--- config.mk ---
export PLATFORM = ihp-sg13g2
export DESIGN_NAME = usb_rx_gen
export DESIGN_NICKNAME = d
export VERILOG_FILES = /design/src/rtl/usb_rx_gen_pkg.sv /design/src/rtl/usb_rx_gen_nrzi_unstuff.sv /design/src/rtl/usb_rx_gen.sv
export SDC_FILE = /design/constraint.sdc
export NUM_CORES = 1
export LEC_CHECK = 0
export ABC_AREA = 0
export CELL_PAD_IN_SITES_DETAIL_PLACEMENT = 1
export CELL_PAD_IN_SITES_GLOBAL_PLACEMENT = 1
export CORE_MARGIN = 17
export CORE_UTILIZATION = 54
export CTS_CLUSTER_DIAMETER = 200
export CTS_CLUSTER_SIZE = 7
export DETAILED_ROUTE_END_ITERATION = 8
export DONT_BUFFER_PORTS = 1
export GPL_ROUTABILITY_DRIVEN = 0
export PLACE_DENSITY = 0.84
export SYNTH_ARGS = -nofsm -noshare
export SYNTH_HDL_FRONTEND = slang
export SYNTH_HIERARCHICAL = 1
export SYNTH_SLANG_ARGS = --single-unit
--- constraint.sdc ---
create_clock -name clk -period 2.4 [get_ports clk]
set_input_delay 0.48 -clock clk [delete_from_list [all_inputs] [get_ports clk]]
set_output_delay 0.48 -clock clk [all_outputs]
set_load 0.005 [all_outputs]
--- src/rtl/usb_rx_gen_pkg.sv ---
// Shared types for the parametrised USB serial receiver.
package usb_rx_gen_pkg;

    // Line state delivered by the clock/data-recovery block.
    typedef enum logic [1:0] {
        D_SE0 = 2'b00,
        D_J   = 2'b01,
        D_K   = 2'b10,
        D_SE1 = 2'b11
    } d_port_t;

    // Packet status / cause of the most recent error.
    typedef enum logic [2:0] {
        RX_OK     = 3'd0,
        ERR_STUFF = 3'd1,
        ERR_SE1   = 3'd2,
        ERR_EOP   = 3'd3,
        ERR_ALIGN = 3'd4
    } rx_err_t;

    // Receiver packet-level states.
    typedef enum logic [2:0] {
        S_IDLE  = 3'd0,
        S_SYNC  = 3'd1,
        S_DATA  = 3'd2,
        S_EOP   = 3'd3,
        S_ABORT = 3'd4
    } rx_state_t;

    // True for the two differential data levels (the only ones carrying a bit).
    function automatic logic is_jk(input d_port_t s);
        return (s == D_J) || (s == D_K);
    endfunction

endpackage

--- src/rtl/usb_rx_gen_nrzi_unstuff.sv ---
// NRZI decoder and bit unstuffer; outputs are combinational views of the
// current sample so the packet FSM can act on the same strobe.
module usb_nrzi_unstuff
    import usb_rx_gen_pkg::*;
#(
    parameter int unsigned STUFF_LEN = 6
) (
    input  logic    clk,
    input  logic    reset,
    input  logic    clk_en,
    input  d_port_t rxd,
    input  logic    sync_start,
    output logic    bit_o,
    output logic    bit_en,
    output logic    stuff_err
);

    localparam int unsigned ONES_W = $clog2(STUFF_LEN + 1);

    d_port_t           prev_lvl;
    logic [ONES_W-1:0] ones_cnt;
    logic              jk_c;
    logic              at_limit_c;

    // Decode the current sample against the line history and stuffing state.
    always_comb begin
        jk_c       = clk_en && is_jk(rxd);
        at_limit_c = (ones_cnt == ONES_W'(STUFF_LEN));
        bit_o      = (rxd == prev_lvl);
        bit_en     = jk_c && !at_limit_c;
        stuff_err  = jk_c && at_limit_c && bit_o;
    end

    // Line history follows every J/K; ones counter restarts at SYNC end.
    always_ff @(posedge clk or posedge reset) begin
        if (reset) begin
            prev_lvl <= D_J;
            ones_cnt <= '0;
        end else if (clk_en) begin
            if (jk_c) begin
                prev_lvl <= rxd;
            end
            if (sync_start) begin
                ones_cnt <= '0;
            end else if (jk_c) begin
                if (at_limit_c || !bit_o) begin
                    ones_cnt <= '0;
                end else begin
                    ones_cnt <= ones_cnt + ONES_W'(1);
                end
            end
        end
    end

endmodule

--- src/rtl/usb_rx_gen.sv ---
// Parametrised USB receiver: SYNC detect, word assembly, EOP and error handling.
module usb_rx_gen
    import usb_rx_gen_pkg::*;
#(
    parameter int unsigned SYNC_LEN  = 8,
    parameter int unsigned STUFF_LEN = 6,
    parameter int unsigned DATA_W    = 8,
    parameter int unsigned EOP_SE0   = 2,
    parameter int unsigned IDLE_LEN  = 2
) (
    input  logic              clk,
    input  logic              reset,
    input  logic              clk_en,
    input  d_port_t           rxd,
    output logic [DATA_W-1:0] data,
    output logic              valid,
    output logic              active,
    output logic              eop,
    output logic              error,
    output rx_err_t           err_code
);

    localparam int unsigned SYNC_W = $clog2(SYNC_LEN);
    localparam int unsigned BIT_W  = $clog2(DATA_W);
    localparam int unsigned SE0_W  = 2;
    localparam int unsigned IDLE_W = $clog2(IDLE_LEN + 1);

    rx_state_t         state, state_n;
    logic [SYNC_W-1:0] sync_cnt, sync_cnt_n;
    logic [BIT_W-1:0]  bit_cnt, bit_cnt_n;
    logic [SE0_W-1:0]  se0_cnt, se0_cnt_n;
    logic [IDLE_W-1:0] idle_cnt, idle_cnt_n;
    logic [DATA_W-2:0] shift, shift_n;
    logic [DATA_W-1:0] data_n;
    logic              valid_n, active_n, eop_n, error_n;
    logic              done, done_n;
    rx_err_t           err_code_n;

    logic              sync_start_c;
    logic              bit_c, bit_en_c, stuff_err_c;
    logic [DATA_W-1:0] word_c;
    d_port_t           sync_expect_c;

    usb_nrzi_unstuff #(
        .STUFF_LEN(STUFF_LEN)
    ) u_nrzi (
        .clk       (clk),
        .reset     (reset),
        .clk_en    (clk_en),
        .rxd       (rxd),
        .sync_start(sync_start_c),
        .bit_o     (bit_c),
        .bit_en    (bit_en_c),
        .stuff_err (stuff_err_c)
    );

    // Next-state and next-output logic; pulses default low every clock.
    always_comb begin
        state_n       = state;
        sync_cnt_n    = sync_cnt;
        bit_cnt_n     = bit_cnt;
        se0_cnt_n     = se0_cnt;
        idle_cnt_n    = idle_cnt;
        shift_n       = shift;
        data_n        = data;
        valid_n       = 1'b0;
        eop_n         = 1'b0;
        error_n       = 1'b0;
        done_n        = 1'b0;
        active_n      = done ? 1'b0 : active;
        err_code_n    = err_code;
        sync_start_c  = 1'b0;
        word_c        = {bit_c, shift};
        sync_expect_c = (sync_cnt >= SYNC_W'(SYNC_LEN - 2)) ? D_K
                      : (sync_cnt[0] ? D_J : D_K);

        if (clk_en) begin
            case (state)
                S_IDLE: begin
                    if (rxd == D_K) begin
                        state_n    = S_SYNC;
                        sync_cnt_n = SYNC_W'(1);
                        err_code_n = RX_OK;
                    end
                end
                S_SYNC: begin
                    if (rxd != sync_expect_c) begin
                        state_n = S_IDLE;
                    end else if (sync_cnt == SYNC_W'(SYNC_LEN - 1)) begin
                        state_n      = S_DATA;
                        active_n     = 1'b1;
                        bit_cnt_n    = '0;
                        sync_start_c = 1'b1;
                    end else begin
                        sync_cnt_n = sync_cnt + SYNC_W'(1);
                    end
                end
                S_DATA: begin
                    case (rxd)
                        D_SE0: begin
                            state_n   = S_EOP;
                            se0_cnt_n = SE0_W'(1);
                        end
                        D_SE1: begin
                            state_n    = S_ABORT;
                            error_n    = 1'b1;
                            err_code_n = ERR_SE1;
                            idle_cnt_n = '0;
                        end
                        default: begin
                            if (stuff_err_c) begin
                                state_n    = S_ABORT;
                                error_n    = 1'b1;
                                err_code_n = ERR_STUFF;
                                idle_cnt_n = '0;
                            end else if (bit_en_c) begin
                                shift_n = word_c[DATA_W-1:1];
                                if (bit_cnt == BIT_W'(DATA_W - 1)) begin
                                    data_n    = word_c;
                                    valid_n   = 1'b1;
                                    bit_cnt_n = '0;
                                end else begin
                                    bit_cnt_n = bit_cnt + BIT_W'(1);
                                end
                            end
                        end
                    endcase
                end
                S_EOP: begin
                    if (rxd == D_SE0) begin
                        if (se0_cnt != '1) begin
                            se0_cnt_n = se0_cnt + SE0_W'(1);
                        end
                    end else if (rxd == D_J && se0_cnt >= SE0_W'(EOP_SE0)) begin
                        state_n = S_IDLE;
                        done_n  = 1'b1;
                        // A single trailing dribble bit is tolerated.
                        if (bit_cnt <= BIT_W'(1)) begin
                            eop_n = 1'b1;
                        end else begin
                            error_n    = 1'b1;
                            err_code_n = ERR_ALIGN;
                        end
                    end else begin
                        state_n    = S_ABORT;
                        error_n    = 1'b1;
                        err_code_n = ERR_EOP;
                        idle_cnt_n = '0;
                    end
                end
                S_ABORT: begin
                    if (rxd == D_J) begin
                        if (idle_cnt == IDLE_W'(IDLE_LEN - 1)) begin
                            state_n    = S_IDLE;
                            idle_cnt_n = '0;
                            done_n     = 1'b1;
                        end else begin
                            idle_cnt_n = idle_cnt + IDLE_W'(1);
                        end
                    end else if (rxd != D_SE0) begin
                        idle_cnt_n = '0;
                    end
                end
                default: state_n = S_IDLE;
            endcase
        end
    end

    // State, counters and registered outputs.
    always_ff @(posedge clk or posedge reset) begin
        if (reset) begin
            state    <= S_IDLE;
            sync_cnt <= '0;
            bit_cnt  <= '0;
            se0_cnt  <= '0;
            idle_cnt <= '0;
            shift    <= '0;
            data     <= '0;
            valid    <= 1'b0;
            active   <= 1'b0;
            eop      <= 1'b0;
            error    <= 1'b0;
            done     <= 1'b0;
            err_code <= RX_OK;
        end else begin
            state    <= state_n;
            sync_cnt <= sync_cnt_n;
            bit_cnt  <= bit_cnt_n;
            se0_cnt  <= se0_cnt_n;
            idle_cnt <= idle_cnt_n;
            shift    <= shift_n;
            data     <= data_n;
            valid    <= valid_n;
            active   <= active_n;
            eop      <= eop_n;
            error    <= error_n;
            done     <= done_n;
            err_code <= err_code_n;
        end
    end

endmodule

==> impl_metrics.toml, run 1 <==
[floorplan]
pin_count = 20
start_util_pct = 55.88
core_um2 = 7065
dieArea_um2 = 14280
die-height_um = 119.5
tap_cells = 0
die_x_um = 119.5
rows = 22

[sta]
worstMarginPinSlew_ns = 0.2875
finalClockSkew_ns = 0.008532
fin_crit_sh_pct = 71.35
hold_ws_ns = 0.2771
setup_violations = 0
timing.final.crit_period_ns = 1.712
finalHoldViolations = 0
max_freq_ghz = 0.5840
finalMaxSlewViolations = 0
relSlewSlack_pct = 88.54
setup_tns_ns = 0
rsz0062_at_grt = "false"
drv_fanout = 0

[cells_and_area]
drive_gt1_share_pct = 7.884
final_area_um2 = 4061
fin_cells = 241
nets = 241
syn2layout_area_growth_pct = 2.849
nFillCells = 459
final_common_cell = "dfrbpq_1"
final_cell_mix = "41 x dfrbpq_1, 22 x mux2_1, 22 x a21oi_1"
antennaDiodeCount = 0

[clock_network]
clk_pin_slew_ns = 0.05
cts_max_level = 3
postCtsHoldBufs = 0
cts_tree = "built"
clock_path_buffers = 2
numCtsBuffers = 9
post_cts_resized = 0
clockRootBuffer = "buf_4"
cts_setup_buffers = 0
clkLatencyLatePin_ns = 0.23
numClockSinks = 41

[place]
portBuffers = 0
postPlaceCellArea_um2 = 3892
place_hpwl_mm = 5.298
place_inst = 225

[setup_path]
path_class = "in -> reg"
cp_max_fo = 19
r2r_cells = 9
crit_required_ns = 2.51
r2r_end = "data[4]"
endpoint_kind = "flip-flop"
ff2ff_setup_slack_ns = 0.71
crit_arrival_ns = 1.82
start_kind = "input port"
r2r_start = "u_nrzi/prev_lvl[1]"

[drt]
avgRoutedWirePerCell_um = 28.66
antenna_left = 0
drc = 0
dr.pass1.iters = 4
routed_wl_mm = 6.908
vias_per_cell = 6.876
vias = 1657
drtIter0Drc = 129

[hold_path]
hp-start = "idle_cnt[1]"
hold_path_depth = 2
whs_endpoint = "idle_cnt[1]"
hp-class = "reg -> reg"

[synth]
ys_types = 33
synth.net_count = 227
synth_seq_cells = 41
synthCells = 222
synth-main-ff-cell = "dfrbpq_1"
synth-seq-area-share_pct = 50.88
synth.avg_cell_area_um2 = 17.78
syn_area_um2 = 3948
synth_warnings = 4

[global_routing]
grt_pass1_vias = 1633
antenna_found_initial = 0
gr-total-overflow = 0
grt_use_total_pct = 7.051
grt_pass1_wl_mm = 10.89
grt_max_degree = 20

[pwr]
power_density_nw_per_um2 = 466.6
ir_worst_vdd_v = 0.002014
totalPowerFinal_uw = 1895
p_leak_uw = 0.1818

[status]
status = "completed"

[job]
max_cap_viol_count = 0
per-stage QoR:
step,setup slack (ns),utilization (%)
floorplan,0.7225,-
global placement,0.5199,55.08
detailed placement,0.4417,55.08
CTS,0.6950,57.47
global route,0.5647,57.47
finish,0.6877,57.47
final cells by class:
type | count | area, um^2 | share of cell area (%)
clock buffers | 9 | 130.6 | 3.217
multi-input cells | 161 | 1736 | 42.76
flip-flops and latches | 41 | 2009 | 49.46
inverters | 12 | 67.13 | 1.653
repair buffers | 11 | 79.83 | 1.966
clock inverters | 7 | 38.10 | 0.9383
synthesized netlist by cell type, types with 3 or more instances:
master,count,area (um^2)
dfrbpq_1,41,2009
a21oi_1,22,199.6
mux2_1,22,399.2
nor2_1,17,123.4
nand2_1,16,116.1
o21ai_1,16,145.2
inv_1,11,59.88
nand3_1,11,99.79
and2_1,7,63.50
nor3_1,7,63.50
nand2b_1,6,54.43
a22oi_1,5,54.24
buf_1,4,29.03
and3_1,3,38.10
nand3b_1,3,38.10
nand4_1,3,32.66
nor2b_1,3,27.22
nor2b_2,3,38.10
report_power, final:
part	total, uW	internal, uW	switching, uW
logic	389	160	229
clock network	306	146	160
registers	1200	1110	88.7
total	1890	1420	477
metal layers:
| layer | wire length, um | global-route usage [%] |
|---|---|---|
| Metal5 | 0 | 0 |
| Metal4 | 291 | 0 |
| Metal3 | 2693 | 9.653 |
| Metal2 | 3924 | 19.83 |
critical path, cell delays in order:
cell	delay, ns
xor2_1	0.11
and2_1	0.13
nand2_1	0.05
nor2_1	0.07
nor2_2	0.11
nand3_1	0.17
nor4_2	0.31
buf_1	0.21
mux2_1	0.18
cell families (layout without fill, tap and decap cells):
family	Yosys count	in the layout	synth area share (%)
AOI/OAI and AO/OA	47	47	11.48
xor gates and xnor gates	4	4	1.471
buffers and inverters	20	39	5.147
DFF	41	41	50.88
muxes	22	22	10.11
and+or+nand+nor	88	88	20.91
worst max path at each step:
| stage | from | endpoint |
|---|---|---|
| 5_1_grt | u_nrzi/prev_lvl[1] | data[4] |
| 3_3_place_gp | rxd[1] | data[6] |
| 2_1_floorplan | rxd[0] | err_code[0] |
| 6_report | rxd[1] | data[4] |
| 4_1_cts | rxd[1] | data[5] |
| 3_5_place_dp | rxd[1] | data[7] |
state kept, by name, summed over array words and instances, names as in the netlist:
signal and count:
data 8, shift 7, bit_cnt 3, err_code 3, state 3, sync_cnt 3, u_nrzi/ones_cnt 3, idle_cnt 2
se0_cnt 2, u_nrzi/prev_lvl 2, active 1, done 1, eop 1, error 1, valid 1
No activity file was read; power rests on OpenSTA's default activity.
==> inputs of run 2 (changes only) <==
Settings changed: CORE_UTILIZATION 54 to 46, PLACE_DENSITY 0.84 to 0.76.
Clock period 2.4 ns to 1.5 ns, I/O delays scaled along.
==> impl_metrics.toml, run 2 (synthesized netlist as in run 1, its figures left out) <==
[cells_and_area]
nets = 258
final_cell_mix = "39 x dfrbpq_1, 24 x buf_1, 22 x mux2_1"
reg_top3 = "data x8, shift x7"
antennaDiodeCount = 0
drive_gt1_share_pct = 11.63
final_common_cell = "dfrbpq_1"
syn2layout_area_growth_pct = 7.261
final_core_util_pct = 50.65
largest_register_ffs = 8
top_register = "data"

[drt]
drtIter0Drc = 106
wl_metal2_mm = 3.872
dr.pass1.iters = 4
route.metal3.wl_mm = 2.941
vias = 1683
avgRoutedWirePerCell_um = 26.91
vias_per_cell = 6.523
metal4_length_um = 130
drc = 0
routed_wl_mm = 6.943
antenna_left = 0

[global_routing]
gr-total-overflow = 0
grt_use_total_pct = 6.388
antenna_found_initial = 0
grt_max_degree = 20
grt_pass1_wl_mm = 11.02
grt_pass1_vias = 1735

[setup_path]
start_kind = "flip-flop"
cp_slowest_cell = "or4_2"
cpLargestDelayFamily = "simple AND/OR/NAND/NOR gates"
crit_required_ns = 1.61
cp_max_fo = 3
r2r_cells = 9
endpoint_kind = "flip-flop"
path_cells = "xor2_1, nor2_2, nand2_2, nor2_2, o21ai_1, a21oi_2, o21ai_1, or4_2, mux2_1"
ff2ff_setup_slack_ns = 0.12
path_class = "reg -> reg"
worst-path-buf-inv = 0
r2r_end = "err_code[0]"
slowest_delay_ns = 0.27
r2r_start = "u_nrzi/prev_lvl[1]"
critical_path_depth = 9
crit_arrival_ns = 1.50

[pwr]
switching_share_pct = 25.18
clkPwrFrac_pct = 16.2
p_comb_share_pct = 21.2
p_sw_uw = 775.9
p_leak_uw = 0.2536
seqPwrFrac_pct = 62.6
power_density_nw_per_um2 = 727.6
p_int_uw = 2305
totalPowerFinal_uw = 3081
ir_worst_vdd_v = 0.004051

[clock_network]
cts_tree = "built"
clk_pin_slew_ns = 0.05
clockRootBuffer = "buf_4"
postCtsHoldBufs = 0
numClockSinks = 41
numCtsBuffers = 9
clock_path_buffers = 2
clkLatencyLatePin_ns = 0.24
cts_max_level = 3

[sta]
hold_ws_ns = 0.1548
finalClockSkew_ns = 0.009557
fin_crit_sh_pct = 92.05
drv_fanout = 0
setup_violations = 0
setup_tns_ns = 0
relSlewSlack_pct = 88.16
finalMaxSlewViolations = 0
timing.final.crit_period_ns = 1.381
max_freq_ghz = 0.7243
finalHoldViolations = 0
worstMarginPinSlew_ns = 0.2968

[floorplan]
die_x_um = 126.6
tap_cells = 0
core_um2 = 8361
die-height_um = 126.6
start_util_pct = 47.22
dieArea_um2 = 16040
pin_count = 20
rows = 24

[hold_path]
hold_path_depth = 1
hp-class = "in -> reg"
whs_endpoint = "done"
hp-start = "clk_en"

[place]
portBuffers = 0
place_hpwl_mm = 5.127

[job]
max_cap_viol_count = 0

[status]
status = "completed"
run 2: changes by cell type in the layout (fill, tap and decap cells not counted):
cell	delta
buf_1	+13
buf_2	+2
nand2_2	+1
nand2_1	-1
buf_8	+1
dfrbpq_2	+2
a21oi_1	-1
nor2_1	-3
buf_4	+1
a21oi_2	+1
nor2_2	+3
dfrbpq_1	-2
run 2: stage by stage:
stage | setup slack, ns | instance area (um^2) | instances
floorplan | 0.002454 | 3948 | 222
global placement | -0.01479 | 4008 | 238
detailed placement | -0.03704 | 4008 | 238
CTS | 0.04589 | 4177 | 254
global route | -0.006048 | 4235 | 258
finish | 0.1193 | 4235 | 258
run 2: final cells by class:
class | count | area [um^2]
Fill cell | 556 | 4126
Timing Repair Buffer | 28 | 230.4
Clock inverter | 7 | 38.10
Inverter | 12 | 67.13
Multi-Input combinational cell | 161 | 1756
Sequential cell | 41 | 2012
Clock buffer | 9 | 130.6
run 2: routing by layer:
metal | vias up | part of all wire [%] | global-route usage [%]
Metal5 | - | 0 | 0
Metal4 | 0 | 1.9 | 0
Metal3 | 29 | 42 | 9.456
Metal2 | 766 | 56 | 17.03
Metal1 | 888 | - | -
run 2: timing repair:
item                                    4_1_cts  5_1_grt
setup buffers                                 0        4
resized for setup                             0        8
endpoints found under the setup margin        0       21
endpoints found under the hold margin         0        0
run 2: power groups by stage:
stage | Sequential [uW] | Clock [uW] | Combinational (uW)
after detailed placement | 1950 | 0 | 631
after global placement | 1940 | 0 | 615
after floorplan | 1900 | 0 | 537
after CTS | 1930 | 515 | 636
final | 1930 | 499 | 655
after global routing | 1960 | 559 | 738
run 2: worst max-delay path by stage:
stage / from / to / slack (ns)
2_1_floorplan: rxd[0] / err_code[0] / 0.002
3_3_place_gp: rxd[0] / err_code[1] / -0.01
3_5_place_dp: rxd[0] / err_code[0] / -0.04
4_1_cts: u_nrzi/prev_lvl[1] / data[3] / 0.05
5_1_grt: u_nrzi/prev_lvl[0] / err_code[0] / -0.006
6_report: u_nrzi/prev_lvl[1] / err_code[0] / 0.12
==> inputs of run 3 (changes only) <==
Settings changed: CORE_UTILIZATION 46 to 25, PLACE_DENSITY 0.76 to 0.45.
==> impl_metrics.toml, run 3 (synthesized netlist as in run 1, its figures left out) <==
[sta]
finalClockSkew_ns = 0.007864
finalHoldViolations = 0
rsz0062_at_grt = "true"
setup_violations = 0
setup_tns_ns = 0
finalMaxSlewViolations = 0
max_freq_ghz = 0.7092
drv_fanout = 0
relSlewSlack_pct = 89.09
timing.final.crit_period_ns = 1.410
worstMarginPinSlew_ns = 0.2735
fin_crit_sh_pct = 94.00
hold_ws_ns = 0.1631

[global_routing]
grtUsagemetal2_pct = 10.48
grt_pass1_vias = 1860
grt_use_total_pct = 4.183
gr-total-overflow = 0
antenna_found_initial = 0
grt_max_degree = 20
grt_pass1_wl_mm = 12.15
metal4_usage_pct = 0
grt_use_metal3_pct = 6.692
top_usage_layer = "Metal2"

[pwr]
p_leak_uw = 0.6706
totalPowerFinal_uw = 3092
power_density_nw_per_um2 = 721.1
ir_worst_vdd_v = 0.006015

[floorplan]
die-height_um = 159.7
die_x_um = 159.7
dieArea_um2 = 25490
tap_cells = 0
core_um2 = 15150
start_util_pct = 26.05
rows = 32
pin_count = 20

[cells_and_area]
nFillCells = 1101
syn2layout_area_growth_pct = 8.594
final_cell_mix = "38 x dfrbpq_1, 31 x buf_1, 22 x mux2_1, 22 x a21oi_1, 18 x inv_1"
largest_register_ffs = 8
drive_gt1_share_pct = 11.24
final_area_um2 = 4287
reg_top3 = "data x8, shift x7"
final_common_cell = "dfrbpq_1"
nets = 267
top_register = "data"
antennaDiodeCount = 0
fin_cells = 267

[setup_path]
start_kind = "flip-flop"
cp_max_fo = 3
slowest_delay_ns = 0.29
path_cells = "xnor2_1, nor2_2, nand2_1, nor2_2, o21ai_1, a21oi_1, o21ai_1, or4_2, mux2_1"
cpLargestDelayFamily = "simple AND/OR/NAND/NOR gates"
endpoint_kind = "flip-flop"
crit_arrival_ns = 1.52
cp_slowest_cell = "or4_2"
crit_required_ns = 1.61
ff2ff_setup_slack_ns = 0.09
path_class = "reg -> reg"
worst-path-buf-inv = 0

[status]
status = "completed"

[place]
portBuffers = 0
place_inst = 249
place_hpwl_mm = 5.675
postPlaceCellArea_um2 = 4090

[drt]
drtIter0Drc = 59
vias = 1691
avgRoutedWirePerCell_um = 27.82
vias_per_cell = 6.333
route.metal3.wl_mm = 3.312
antenna_left = 0
drc = 0
metal4_length_um = 57
wl_metal2_mm = 4.057
dr.pass1.iters = 4
routed_wl_mm = 7.428

[clock_network]
postCtsHoldBufs = 0
clockRootBuffer = "buf_4"
cts_tree = "built"
numClockSinks = 41
clk_pin_slew_ns = 0.05
cts_max_level = 3
numCtsBuffers = 9
clock_path_buffers = 2
clkLatencyLatePin_ns = 0.23

[hold_path]
hp-class = "in -> reg"

[job]
max_cap_viol_count = 0
run 3: worst reg2reg max path: cells and delay by family, from the launching register on:
family	cells	stage delay, ns
XOR/XNOR	1	0.12
AND/OR/NAND/NOR	4	0.53
flip-flops	1	0.20
multiplexers	1	0.15
AO/OA/AOI/OAI	3	0.30
run 3: repair_timing:
action / 4_1_cts / 5_1_grt
setup endpoints to repair: 0 / 21
setup buffers: 0 / 2
gates resized for setup: 0 / 6
run 3: path summary, 6_finish.rpt:
kind                                 endpoint               start  cells after the start
setup / recovery                  err_code[1]  u_nrzi/prev_lvl[0]                      9
hold / removal             u_nrzi/prev_lvl[1]              rxd[1]                      2
setup reg to reg                  err_code[1]  u_nrzi/prev_lvl[0]                      9
hold reg to reg                   idle_cnt[1]         idle_cnt[1]                      2
max in group asynchronous                 eop               reset                      2
min in group asynchronous  u_nrzi/prev_lvl[0]               reset                      1
run 3: per-stage QoR:
step,util [%],setup WS (ns)
5_1_grt,28.29,-0.02504
3_3_place_gp,26.99,-0.04357
6_report,28.29,0.08997
3_5_place_dp,26.99,-0.06741
4_1_cts,28.10,0.01777
2_1_floorplan,-,0.002454
run 3: area by class of cell:
cell class,instances,area [um^2],area share (%)
multi-input combinational,161,1744,40.67
inverter,12,67.13,1.566
timing repair buffer,37,293.9,6.856
clock buffer,9,130.6,3.047
sequential,41,2014,46.97
clock inverter,7,38.10,0.8887
run 3: routing by layer:
| layer | vias to the layer above | share of wire (%) |
|---|---|---|
| Metal1 | 896 | - |
| Metal2 | 781 | 55 |
| Metal3 | 14 | 45 |
| Metal4 | 0 | 0.77 |
| Metal5 | - | 0 |
run 3: report_power, final:
part           switching (uW)  internal [uW]  total (uW)
Clock                     270            235         505
Sequential                135           1780        1920
Combinational             370            301         671
